--- src/rtl/mmc_dfi_cmd_sched.sv ---
// DFI command scheduler. It arbitrates round-robin across MMC channels and tracks per-bank
// ACT->RD/WR and ACT->ACT timing. A read-tag FIFO routes each returned read burst back to the
// channel that issued it.
// Optional build macro: MGR_DFI_SCH_PERF_CNT_EN adds the issue and stall performance counters.
module mmc_dfi_cmd_sched #(
  parameter int unsigned NUM_CHAN     = 4,
  parameter int unsigned CHAN_W       = 2,
  parameter int unsigned BANK_W       = 2,
  parameter int unsigned ADDR_W       = 12,
  parameter int unsigned T_RCD        = 3,
  parameter int unsigned T_RC         = 8,
  parameter int unsigned RD_TAG_DEPTH = 8
) (
  input  logic                       clk,
  input  logic                       reset_poweron_n,
  input  logic [NUM_CHAN-1:0]        mmc__sch__valid,
  input  logic [2*NUM_CHAN-1:0]      mmc__sch__cmd,
  input  logic [BANK_W*NUM_CHAN-1:0] mmc__sch__bank,
  input  logic [ADDR_W*NUM_CHAN-1:0] mmc__sch__addr,
  output logic [NUM_CHAN-1:0]        sch__mmc__ready,
  output logic                       sch__dfi__cs,
  output logic [1:0]                 sch__dfi__cmd,
  output logic [BANK_W-1:0]          sch__dfi__bank,
  output logic [ADDR_W-1:0]          sch__dfi__addr,
  output logic [CHAN_W-1:0]          sch__dfi__chan,
  input  logic                       dfi__sch__valid,
  output logic                       sch__mmc__rtn_valid,
  output logic [CHAN_W-1:0]          sch__mmc__rtn_chan,
`ifdef MGR_DFI_SCH_PERF_CNT_EN
  output logic [31:0]                sch__perf_issue_cnt,
  output logic [31:0]                sch__perf_stall_cnt,
`endif
  output logic                       sch__tag_underflow
);

  localparam int unsigned NUM_BANKS = 1 << BANK_W;
  localparam int unsigned TAG_W     = (RD_TAG_DEPTH > 1) ? $clog2(RD_TAG_DEPTH) : 1;
  localparam int unsigned TIM_W     = $clog2(T_RC + 1);
  localparam logic [TAG_W:0] TAG_FULL = (TAG_W+1)'(RD_TAG_DEPTH);

  typedef enum logic [1:0] {CmdNop = 2'b00, CmdAct = 2'b01, CmdRd = 2'b10, CmdWr = 2'b11} cmd_e;

  cmd_e              cmd_a  [NUM_CHAN];
  logic [BANK_W-1:0] bank_a [NUM_CHAN];
  logic [ADDR_W-1:0] addr_a [NUM_CHAN];
  logic [NUM_CHAN-1:0] elig;

  logic                grant_vld;
  logic [CHAN_W-1:0]   grant_id;
  logic [CHAN_W-1:0]   arb_idx;
  cmd_e                g_cmd;
  logic [BANK_W-1:0]   g_bank;
  logic                issue;

  logic [NUM_BANKS-1:0] open_q;
  logic [TIM_W-1:0]     rcd_q [NUM_BANKS];
  logic [TIM_W-1:0]     rc_q  [NUM_BANKS];
  logic [CHAN_W-1:0]    ptr_q;

  logic [CHAN_W-1:0] tag_mem_q [RD_TAG_DEPTH];
  logic [TAG_W-1:0]  wr_ptr_q, rd_ptr_q;
  logic [TAG_W:0]    tag_cnt_q;
  logic              push, pop;

  // Unpack the flat per-channel request buses.
  always_comb begin
    for (int i = 0; i < NUM_CHAN; i++) begin
      cmd_a[i]  = cmd_e'(mmc__sch__cmd[2*i +: 2]);
      bank_a[i] = mmc__sch__bank[BANK_W*i +: BANK_W];
      addr_a[i] = mmc__sch__addr[ADDR_W*i +: ADDR_W];
    end
  end

  // Per-channel eligibility. Reset gating keeps ready low while the reset input is asserted.
  always_comb begin
    elig = '0;
    for (int i = 0; i < NUM_CHAN; i++) begin
      unique case (cmd_a[i])
        CmdNop: elig[i] = 1'b1;
        CmdAct: elig[i] = (rc_q[bank_a[i]] == '0);
        CmdRd:  elig[i] = open_q[bank_a[i]] && (rcd_q[bank_a[i]] == '0) && (tag_cnt_q < TAG_FULL);
        CmdWr:  elig[i] = open_q[bank_a[i]] && (rcd_q[bank_a[i]] == '0);
        default: elig[i] = 1'b0;
      endcase
      elig[i] = elig[i] & mmc__sch__valid[i] & reset_poweron_n;
    end
  end

  // Round-robin search starting one past the last granted channel.
  always_comb begin
    grant_vld = 1'b0;
    grant_id  = '0;
    arb_idx   = '0;
    for (int k = 1; k <= NUM_CHAN; k++) begin
      arb_idx = CHAN_W'((int'(ptr_q) + k) % NUM_CHAN);
      if (!grant_vld && elig[arb_idx]) begin
        grant_vld = 1'b1;
        grant_id  = arb_idx;
      end
    end
  end

  // One-hot grant to the winning channel and decode of the granted request.
  always_comb begin
    sch__mmc__ready = '0;
    if (grant_vld) sch__mmc__ready[grant_id] = 1'b1;
    g_cmd  = cmd_a[grant_id];
    g_bank = bank_a[grant_id];
    issue  = grant_vld && (g_cmd != CmdNop);
    push   = grant_vld && (g_cmd == CmdRd);
    pop    = dfi__sch__valid && (tag_cnt_q != '0);
  end

  // Registered command issue. Idle cycles keep bank/addr/chan from the last command.
  always_ff @(posedge clk or negedge reset_poweron_n) begin
    if (!reset_poweron_n) begin
      sch__dfi__cs   <= 1'b0;
      sch__dfi__cmd  <= CmdNop;
      sch__dfi__bank <= '0;
      sch__dfi__addr <= '0;
      sch__dfi__chan <= '0;
      ptr_q          <= CHAN_W'(NUM_CHAN - 1);
    end else begin
      sch__dfi__cs  <= issue;
      sch__dfi__cmd <= issue ? g_cmd : CmdNop;
      if (issue) begin
        sch__dfi__bank <= g_bank;
        sch__dfi__addr <= addr_a[grant_id];
        sch__dfi__chan <= grant_id;
      end
      if (grant_vld) ptr_q <= grant_id;
    end
  end

  // Bank open flags and saturating ACT timing counters.
  always_ff @(posedge clk or negedge reset_poweron_n) begin
    if (!reset_poweron_n) begin
      open_q <= '0;
      for (int b = 0; b < NUM_BANKS; b++) begin
        rcd_q[b] <= '0;
        rc_q[b]  <= '0;
      end
    end else begin
      for (int b = 0; b < NUM_BANKS; b++) begin
        if (grant_vld && (g_cmd == CmdAct) && (g_bank == BANK_W'(b))) begin
          open_q[b] <= 1'b1;
          rcd_q[b]  <= TIM_W'(T_RCD - 1);
          rc_q[b]   <= TIM_W'(T_RC - 1);
        end else begin
          if (rcd_q[b] != '0) rcd_q[b] <= rcd_q[b] - 1'b1;
          if (rc_q[b] != '0)  rc_q[b]  <= rc_q[b] - 1'b1;
        end
      end
    end
  end

  // Read-tag FIFO. A pop on an empty FIFO only raises the sticky underflow flag.
  always_ff @(posedge clk or negedge reset_poweron_n) begin
    if (!reset_poweron_n) begin
      for (int t = 0; t < RD_TAG_DEPTH; t++) tag_mem_q[t] <= '0;
      wr_ptr_q            <= '0;
      rd_ptr_q            <= '0;
      tag_cnt_q           <= '0;
      sch__mmc__rtn_valid <= 1'b0;
      sch__mmc__rtn_chan  <= '0;
      sch__tag_underflow  <= 1'b0;
    end else begin
      if (push) begin
        tag_mem_q[wr_ptr_q] <= grant_id;
        wr_ptr_q            <= wr_ptr_q + 1'b1;
      end
      if (pop) begin
        rd_ptr_q           <= rd_ptr_q + 1'b1;
        sch__mmc__rtn_chan <= tag_mem_q[rd_ptr_q];
      end
      if (push && !pop)      tag_cnt_q <= tag_cnt_q + 1'b1;
      else if (!push && pop) tag_cnt_q <= tag_cnt_q - 1'b1;
      sch__mmc__rtn_valid <= pop;
      if (dfi__sch__valid && (tag_cnt_q == '0)) sch__tag_underflow <= 1'b1;
    end
  end

`ifdef MGR_DFI_SCH_PERF_CNT_EN
  // Issue and stall counters, free-running with natural 32-bit wrap.
  always_ff @(posedge clk or negedge reset_poweron_n) begin
    if (!reset_poweron_n) begin
      sch__perf_issue_cnt <= '0;
      sch__perf_stall_cnt <= '0;
    end else begin
      if (issue) sch__perf_issue_cnt <= sch__perf_issue_cnt + 32'd1;
      if ((|mmc__sch__valid) && !grant_vld) sch__perf_stall_cnt <= sch__perf_stall_cnt + 32'd1;
    end
  end
`endif

endmodule

--- config.mk ---
export PLATFORM = asap7
export DESIGN_NAME = mmc_dfi_cmd_sched
export DESIGN_NICKNAME = d
export VERILOG_FILES = /design/src/rtl/mmc_dfi_cmd_sched.sv
export SDC_FILE = /design/constraint.sdc
export NUM_CORES = 1
export LEC_CHECK = 0
export ABC_AREA = 1
export BUFFER_PORTS_ARGS = -buffer_cell BUFx2_ASAP7_75t_R
export CORE_ASPECT_RATIO = 1.25
export CORE_MARGIN = 1
export CORE_UTILIZATION = 53
export CORNER = TC
export CTS_CLUSTER_DIAMETER = 10
export DETAILED_ROUTE_END_ITERATION = 10
export HOLD_SLACK_MARGIN = 6.0
export PLACE_DENSITY = 0.79
export SYNTH_ARGS = -nofsm -noshare
export SYNTH_HDL_FRONTEND = slang
export SYNTH_SLANG_ARGS = --single-unit
--- constraint.sdc ---
# times in ps, capacitances in fF
create_clock -name clk -period 530 [get_ports clk]
set_clock_uncertainty 10 [all_clocks]
set_input_delay 79.5 -clock clk [delete_from_list [all_inputs] [get_ports clk]]
set_output_delay 79.5 -clock clk [all_outputs]
set_load 2 [all_outputs]
==> run metrics, run 1 <==
status=finished with violations; failing checks=negative setup slack; Tightest Pin Transition=182 ps; gr usage total=0.108; M4 wire len=123 um; worst flop-to-flop path startpoint=rcd_q[9]; WP data required=around 440 ps; Worst Hold End=sch__tag_underflow; root buffer cell=BUFx4; largest net degree at the start of global routing=88; Placer Congestion=roughly 0.58; crit path launch type=register; wire per inst=1.78 um; NumNets Final=981; most frequent cells in the layout=BUFx3 (116), BUFx2 (97), DFFASRHQNx1 (87), TIEHIx1 (87), INVx1 (77); vias=6,392; H-tree Lvls=3; Avg Cell Area, Syn=0.139 um^2; share of layout cells above drive strength 1=0.425; CP Class=register to primary output; M2 WL=570 um; Max Used Layer=M5; Detail Route M3 WL=between 1000 and 1500 um; reg2reg end=sch__dfi__addr[8]; Slew Viols, Final=0; drt via density=6.29; Detailed Place HPWL=1420 um; Die X-Extent=13.2 um; Rel. slew slack=0.433; row cnt=a little over 50; Crit Path Max Fanout=4; TritonCTS Buffers=9; core area=153 um^2; Worst Setup End Kind=primary output; Synth Register Bits=87; Clk Latency, worst-skew pair=64 ps; Final setup viols=74; area of the mapped netlist=82.6 um^2; DRT iter0 DRCs=93; Clock Pin Slew Worst Setup and Hold Paths=25 ps; hold depth=2; Cells after Synth=roughly 590; Period minus WS final=~580 ps; Max Clock Freq=1730 MHz; Tcrit/Tclk final=1.09; Top Ports=between 90 and 100; drt total wl=1810 um; Hold WC Path Type=primary input to register; DRT Pass-1 Iters=4; first-pass GRT wire length=2930 um; Synth Warn #=1; fraction of the yosys area taken by sequential cells=0.399; Hold Fails Final Rpt=0; count of unique library cells instantiated by Yosys=35; clk buf depth=2; Max Cap Viol=0; total negative slack=-2144 ps; die area=210 um^2; R2R Setup Slk=-41 ps; leading cell type in the layout, fill and taps excluded=BUFx3; Starting Density=0.539; clk sink count=87; # port buffers=97; DRC=0; worst setup margin=-46.5 ps; CTS tree=built; total grt overflow=0; area grow syn2layout=37.6%; vias in the first global route=roughly 6,300; Die Ht=16.0 um; Diodes inserted=0; DRT antenna net count=0; RSZ-0062 raised after global routing=yes; arrival time worst endpoint=487 ps; R2R cell count=24; HP Start=dfi__sch__valid
[final cells by class]
cell class                      instances  area (um^2)
Inverter                               91         4.24
Tie cell                               87         3.81
Clock buffer                           14         1.52
Timing Repair Buffer                  240         21.5
Fill cell                             739         39.5
Multi-Input combinational cell        394         46.5
Sequential cell                        87         33.0
Clock inverter                          2        0.160
Tap cell                              102         2.97
[timing repair]
item,4_1_cts,5_1_grt
setup buffers,25,10
hold buffers,0,0
pin swaps,37,32
setup endpoints to repair,71,76
resized for setup,34,26
cloned,2,1
[flip-flops by register name, summed over array words and instances (netlist names), 3 cells and up]
register,flops
open_q,4
rc_q,16
rcd_q,16
rd_ptr_q,3
sch__dfi__addr,12
tag_cnt_q,4
tag_mem_q,16
wr_ptr_q,3
[routing by layer]
layer  track usage  vias to the layer above
M6               0                        0
M4          0.0185                       99
M5          0.0377                        0
M7               0                        -
M1               -                     2471
M2           0.214                     3489
M3           0.250                      333
[per-stage QoR]
stage	hold WS, ps	area, um^2	util	setup WS (ps)	instances
2_1_floorplan	42.8	87.3	-	-15.7	680
3_3_place_gp	45.5	106	0.689	-21.6	963
3_5_place_dp	46.0	106	0.689	-38.9	963
4_1_cts	21.6	111	0.726	-50.7	1006
5_1_grt	19.7	114	0.742	-64.2	1017
6_report	23.2	114	0.742	-46.5	1017
[cell usage after synthesis]
cell	count	area [um^2]
MAJx2	2	0.262
TIEHIx1	1	0.0437
AND4x1	4	0.408
NOR2x2	7	1.02
AND3x2	1	0.102
INVx3	1	0.0729
NAND3x2	4	1.17
AOI21x1	37	4.32
OAI21x1	55	6.42
NOR2x1	57	4.99
OR3x1	7	0.612
OR2x2	1	0.0875
INVx1	83	3.63
NAND2x2	13	1.90
BUFx2	14	1.02
NAND2x1	59	5.16
BUFx3	3	0.262
OAI22x1	3	0.437
AOI22x1	2	0.292
DFFASRHQNx1	87	33.0
OA21x2	7	0.714
INVx2	7	0.408
AND3x1	17	1.49
AO221x1	12	1.75
NOR3x2	1	0.292
AND3x4	1	0.204
AO22x1	14	1.84
NAND3x1	3	0.481
AO21x1	36	3.15
BUFx4f	1	0.117
OA211x2	2	0.233
BUFx6f	3	0.437
XOR2x2	24	3.85
NOR3x1	4	0.642
AND2x2	21	1.84
[worst max-delay path: stages (launching register included)]
cell,delay [ps]
DFFASRHQNx1,74
NAND2x2,25
NOR2x2,17
NAND2x2,17
AND2x2,23
NOR2x1,12
OAI21x1,19
AOI21x1,15
NAND2x1,21
NAND2x1,20
BUFx3,24
AO21x1,25
NOR2x1,13
NOR2x1,15
NAND2x2,16
BUFx6f,21
NOR2x2,11
BUFx6f,19
AND2x4,18
BUFx6f,17
[kinds of logic (layout without fill, tap and decap cells)]
logic type / count (synthesis) / after routing / share of synthesized area
other: 1 / 87 / 0.000529
buffers and inverters: 112 / 347 / 0.0720
XOR/XNOR: 24 / 24 / 0.0466
flip-flops: 87 / 87 / 0.399
AO/OA/AOI/OAI: 168 / 168 / 0.232
AND/OR/NAND/NOR: 200 / 200 / 0.247
adder cells (fa/ha/maj): 2 / 2 / 0.00318
[how the worst max path moves through the flow]
stage                                    end  depth (start not counted)         startpoint
after floorplan                tag_mem_q[13]                         22           rcd_q[8]
after global placement          tag_cnt_q[3]                         23  mmc__sch__bank[2]
after detailed placement        tag_cnt_q[2]                         24           rcd_q[9]
after CTS                 sch__mmc__ready[2]                         18           rcd_q[8]
after global routing      sch__mmc__ready[0]                         19           rcd_q[9]
final                     sch__mmc__ready[0]                         19           rcd_q[9]
Power of run 1 is left out: the tool's default activity adds up to more than one toggle a clock period on the data nets, which glitch-free logic cannot reach.
==> inputs of run 2 (changes only) <==
CAP_MARGIN = 20   (was not set)
SETUP_SLACK_MARGIN = 50.0   (was not set)
==> run metrics, run 2 (synthesis gave the netlist of run 1 again) <==
most frequent cells in the layout=BUFx3 (114), BUFx2 (95), DFFASRHQNx1 (87), TIEHIx1 (87), INVx1 (76) (was BUFx3 (116), BUFx2 (97), DFFASRHQNx1 (87), TIEHIx1 (87), INVx1 (77)); CTS tree=built (unchanged); DRT antenna net count=0 (unchanged); R2R cell count=24 (unchanged); Crit Path Max Fanout=5 (was 4); Rel. slew slack=0.472 (was 0.433); area grow syn2layout=37.0% (was 37.6%); Hold WC Path Type=primary input to register (unchanged); Levels on crit path=17 (was 19); Final setup viols=76 (was 74); largest net degree at the start of global routing=88 (unchanged); RSZ-0062 raised after global routing=yes (unchanged); Worst Setup End Kind=primary output (unchanged); hold_buf cts=0 (unchanged); hold depth=2 (unchanged); vias in the first global route=6,280 (was 6,341); final instance area=113 um^2 (was 114 um^2); Hold Fails Final Rpt=0 (unchanged); crit path launch type=register (unchanged); Area after DPL=106 um^2 (about the same); # port buffers=97 (unchanged); DRC=0 (unchanged); Clock Pin Slew Worst Setup and Hold Paths=26 ps (was 25 ps); drt via density=6.21 (was 6.29); leading cell type in the layout, fill and taps excluded=BUFx3 (unchanged); Fillers=705 (was 739); Period minus WS final=577 ps (about the same); Starting Density=0.539 (unchanged); Max stage delay on crit path=68 ps (was 74 ps); NumNets Final=976 (was 981); first-pass GRT wire length=2910 um (was 2930 um); TritonCTS Buffers=9 (unchanged); crit-path cells=NAND2x1 > NOR3x2 > AOI21x1 > OAI21x1 > NAND2x1 > AOI21x1 > NOR2x1 > OAI21x1 > NAND2x2 > INVx3 > OR3x1 > NAND2x2 > BUFx6f > NOR2x2 > BUFx6f > AND2x4 > BUFx6f (was NAND2x2 > NOR2x2 > NAND2x2 > AND2x2 > NOR2x1 > OAI21x1 > AOI21x1 > NAND2x1 > NAND2x1 > BUFx3 > AO21x1 > NOR2x1 > NOR2x1 > NAND2x2 > BUFx6f > NOR2x2 > BUFx6f > AND2x4 > BUFx6f); failing checks=negative setup slack (unchanged); DRT Pass-1 Iters=4 (unchanged); DRT iter0 DRCs=141 (was 93); arrival time worst endpoint=488 ps (was 487 ps); Seq. cell area=33.0 um^2 (unchanged); worst setup margin=-47.1 ps (was -46.5 ps); root buffer cell=BUFx4 (unchanged); Die Ht=16.0 um (unchanged); clk sink count=87 (unchanged); R2R Setup Slk=-41 ps (about the same); Slew Viols, Final=0 (unchanged); CP delay by family, top=simple AND/OR/NAND/NOR gates (unchanged); Slowest-stage cell, CP=DFFASRHQNx1 (unchanged); Diodes inserted=0 (unchanged); die area=210 um^2 (unchanged); Tcrit/Tclk final=1.09 (about the same); CP Class=register to primary output (unchanged); Placer Congestion=0.595 (was 0.580); tightest hold margin=22.8 ps (was 23.2 ps); CP most frequent cell=BUFx6f; area of the multi-input gates=46.3 um^2 (was 46.5 um^2); share of layout cells above drive strength 1=0.420 (was 0.425); Clk Latency, worst-skew pair=67 ps (was 64 ps); drt total wl=1800 um (was 1810 um); Tightest Pin Transition=169 ps (was 182 ps); row cnt=51 (unchanged); total grt overflow=0 (unchanged); wire per inst=1.78 um (about the same); WP data required=441 ps (about the same); clk buf depth=2 (unchanged); largest registers=rc_q x16, rcd_q x16, tag_mem_q x16 (unchanged); Max Cap Viol=0 (unchanged); Detailed Place HPWL=1440 um (was 1420 um); H-tree Lvls=3 (unchanged); Die X-Extent=13.2 um (unchanged); Top Ports=98 (unchanged); CP bufs+invs=4 (unchanged); Max Clock Freq=1730 MHz (about the same); core area=153 um^2 (unchanged); gr usage total=0.109 (was 0.108); vias=6,289 (was 6,392); status=finished with violations (unchanged)
## run 2: cell types whose count changed in the layout (fill, tap and decap cells not counted), moves of 2 or more
| cell | delta |
|---|---|
| NAND2x1 | -10 |
| NOR2x1 | +13 |
| BUFx10 | +2 |
| BUFx6f | -2 |
| NOR2x2 | -13 |
| NAND2x2 | +10 |
| BUFx2 | -2 |
| BUFx3 | -2 |
## run 2: per-layer routing
layer	wire [um]	vias up	GRT usage
M3	1000	358	0.253
M2	558	3371	0.210
M1	-	2460	-
M6	0	0	0
M7	0	-	0
M4	138	98	0.0267
M5	99	2	0.0353
## run 2: repair_timing
| item | CTS | global route |
|---|---|---|
| setup buffers | 23 | 4 |
| pin swaps | 42 | 23 |
| endpoints found under the setup margin | 76 | 77 |
| cloned | 2 | 0 |
| gates resized for setup | 53 | 3 |
## run 2: area by class of cell
| type | count | share of cell area |
|---|---|---|
| Multi-Input combinational cell | 394 | 0.409 |
| Sequential cell | 87 | 0.291 |
| Timing Repair Buffer | 235 | 0.185 |
| Inverter | 91 | 0.0376 |
| Tie cell | 87 | 0.0336 |
| Tap cell | 102 | 0.0263 |
| Clock buffer | 15 | 0.0164 |
| Clock inverter | 1 | 0.000644 |
## run 2: path summary, 6_finish.rpt
kind	from	endpoint
setup / recovery	rcd_q[15]	sch__mmc__ready[0]
min in group asynchronous	reset_poweron_n	rd_ptr_q[0]
hold reg to reg	tag_mem_q[3]	tag_mem_q[3]
max in group asynchronous	reset_poweron_n	ptr_q[1]
hold / removal	dfi__sch__valid	sch__tag_underflow
setup reg to reg	rcd_q[15]	tag_cnt_q[3]
## run 2: through the flow
stage	setup TNS (ps)	setup WS [ps]	util	instances
2_1_floorplan	-354	-15.3	-	680
3_3_place_gp	-694	-20.2	0.691	967
3_5_place_dp	-1354	-34.1	0.691	967
4_1_cts	-1887	-47.7	0.736	1008
5_1_grt	-3757	-66.8	0.739	1012
6_report	-2075	-47.1	0.739	1012
Power of run 2 is left out for the same reason.
==> inputs of run 3 (changes only) <==
RECOVER_POWER = 100   (was not set)
clock period = 500 ps   (was 530 ps; I/O delays follow)
==> run metrics, run 3 (synthesis gave the netlist of run 1 again) <==
row cnt=51 (unchanged); DRT Pass-1 Iters=5 (was 4); TritonCTS Buffers=9 (unchanged); core area=153 um^2 (unchanged); Slew Viols, Final=75 (was 0); crit path launch type=register (unchanged); status=finished with violations (unchanged); R2R cell count=23 (was 24); clk sink count=87 (unchanged); failing checks=max-slew violations, negative setup slack (was negative setup slack); # placed instances=977 (was 967); worst setup margin=-72.8 ps (was -47.1 ps); Diodes inserted=0 (unchanged); vias in the first global route=6,449 (was 6,280); wire per inst=1.86 um (was 1.78 um); Clk Latency, worst-skew pair=67 ps (about the same); NumNets Final=997 (was 976); first-pass GRT wire length=2960 um (was 2910 um); CTS tree=built (unchanged); Final setup viols=76 (unchanged); drt total wl=1920 um (was 1800 um); # port buffers=97 (unchanged); H-tree Lvls=3 (unchanged); Clock Pin Slew Worst Setup and Hold Paths=30 ps (was 26 ps); Die X-Extent=13.2 um (unchanged); WP data required=415 ps (was 441 ps); Top Ports=98 (unchanged); Crit Path Max Fanout=5 (unchanged); Finished Layout Cells=1,033 (was 1,012); area grow syn2layout=39.5% (was 37.0%); Tcrit/Tclk final=1.15; Die Ht=16.0 um (unchanged); Hold Fails Final Rpt=0 (unchanged); Placer Congestion=0.547 (was 0.595); largest registers=rc_q x16, rcd_q x16, tag_mem_q x16 (unchanged); gr usage total=0.110 (was 0.109); Period minus WS final=573 ps; Max Clock Freq=1750 MHz; clk buf depth=2 (unchanged); DRT antenna net count=0 (unchanged); Max Cap Viol=0 (unchanged); most frequent cells in the layout=BUFx3 (125), BUFx2 (101), DFFASRHQNx1 (87), TIEHIx1 (87), INVx1 (80) (was BUFx3 (114), BUFx2 (95), DFFASRHQNx1 (87), TIEHIx1 (87), INVx1 (76)); Tightest Pin Transition=341 ps (was 169 ps); Starting Density=0.539 (unchanged); drt via density=6.32 (was 6.21); share of layout cells above drive strength 1=0.429 (was 0.420); Worst Setup End Kind=primary output (unchanged); arrival time worst endpoint=488 ps (about the same); total grt overflow=0 (unchanged); Rel. slew slack=-0.0669 (was 0.472); vias=6,530 (was 6,289); DRT iter0 DRCs=115 (was 141); RSZ-0062 raised after global routing=yes (unchanged); Detailed Place HPWL=1460 um (was 1440 um); die area=210 um^2 (unchanged); CP Class=register to primary output (unchanged); DRC=0 (unchanged); hold depth=2 (unchanged); Hold WC Path Type=primary input to register (unchanged); leading cell type in the layout, fill and taps excluded=BUFx3 (unchanged); largest net degree at the start of global routing=75 (was 88); root buffer cell=BUFx4 (unchanged)
[run 3: cell types whose count changed in the layout (fill, tap and decap cells not counted), sizes merged]
| cell | delta |
|---|---|
| CKINVDC | +2 |
| INV | +2 |
| BUF | +17 |
[run 3: cell type report]
| type | instances | area, um^2 |
|---|---|---|
| Multi-Input combinational cell | 394 | 46.3 |
| Tap cell | 102 | 2.97 |
| Tie cell | 87 | 3.81 |
| Clock buffer | 11 | 1.33 |
| Sequential cell | 87 | 33.0 |
| Timing Repair Buffer | 256 | 22.6 |
| Clock inverter | 5 | 0.991 |
| Fill cell | 696 | 37.9 |
| Inverter | 91 | 4.23 |
[run 3: repair_timing]
| action | in CTS | in global routing |
|---|---|---|
| setup endpoints to repair | 78 | 80 |
| setup buffers | 26 | 10 |
| pin swaps | 22 | 30 |
| hold endpoints to repair | 0 | 5 |
| cloned | 0 | 3 |
| hold buffers | 0 | 1 |
| resized for setup | 25 | 37 |
[run 3: worst paths after layout]
| kind | from | end | slack (ps) |
|---|---|---|---|
| max | rcd_q[9] | sch__mmc__ready[3] | -73 |
| min | dfi__sch__valid | sch__tag_underflow | 16 |
| max reg2reg | rcd_q[9] | rc_q[14] | -73 |
| min reg2reg | tag_mem_q[3] | tag_mem_q[3] | 45 |
| max in group asynchronous | reset_poweron_n | rcd_q[1] | 271 |
| min in group asynchronous | reset_poweron_n | sch__tag_underflow | 20 |
[run 3: critical path, stage by stage (launching register included)]
cell and delay, ps:
DFFASRHQNx1 75, NAND2x2 26, NOR2x2 19, NAND2x2 17
BUFx3 22, OAI21x1 10, NAND2x1 19, AOI21x1 13
NAND2x1 22, NAND2x1 23, NOR2x2 21, NAND2x2 12
OR3x1 36, NAND2x2 24, BUFx3 25, AND2x4 20
BUFx6f 16, BUFx6f 16
[run 3: per-layer routing]
layer / up-vias / global-route usage / wire, um
M7: - / 0 / 0
M3: 415 / 0.262 / 1090
M5: 0 / 0.0373 / 104
M2: 3513 / 0.211 / 568
M1: 2502 / - / -
M4: 100 / 0.0189 / 158
M6: 0 / 0 / 0
[run 3: metrics by stage]
| stage | setup WS (ps) | area (um^2) | utilization | hold WS [ps] | TNS [ps] |
|---|---|---|---|---|---|
| finish | -72.8 | 115 | 0.753 | 15.5 | -4739 |
| global route | -90.7 | 115 | 0.753 | 11.4 | -6073 |
| CTS | -72.9 | 112 | 0.734 | 6.65 | -4558 |
| detailed placement | -59.6 | 107 | 0.696 | 46.7 | -3237 |
| global placement | -45.2 | 107 | 0.696 | 45.6 | -2473 |
| floorplan | -45.7 | 87.3 | - | 38.3 | -2298 |
Power of run 3 is left out for the same reason.
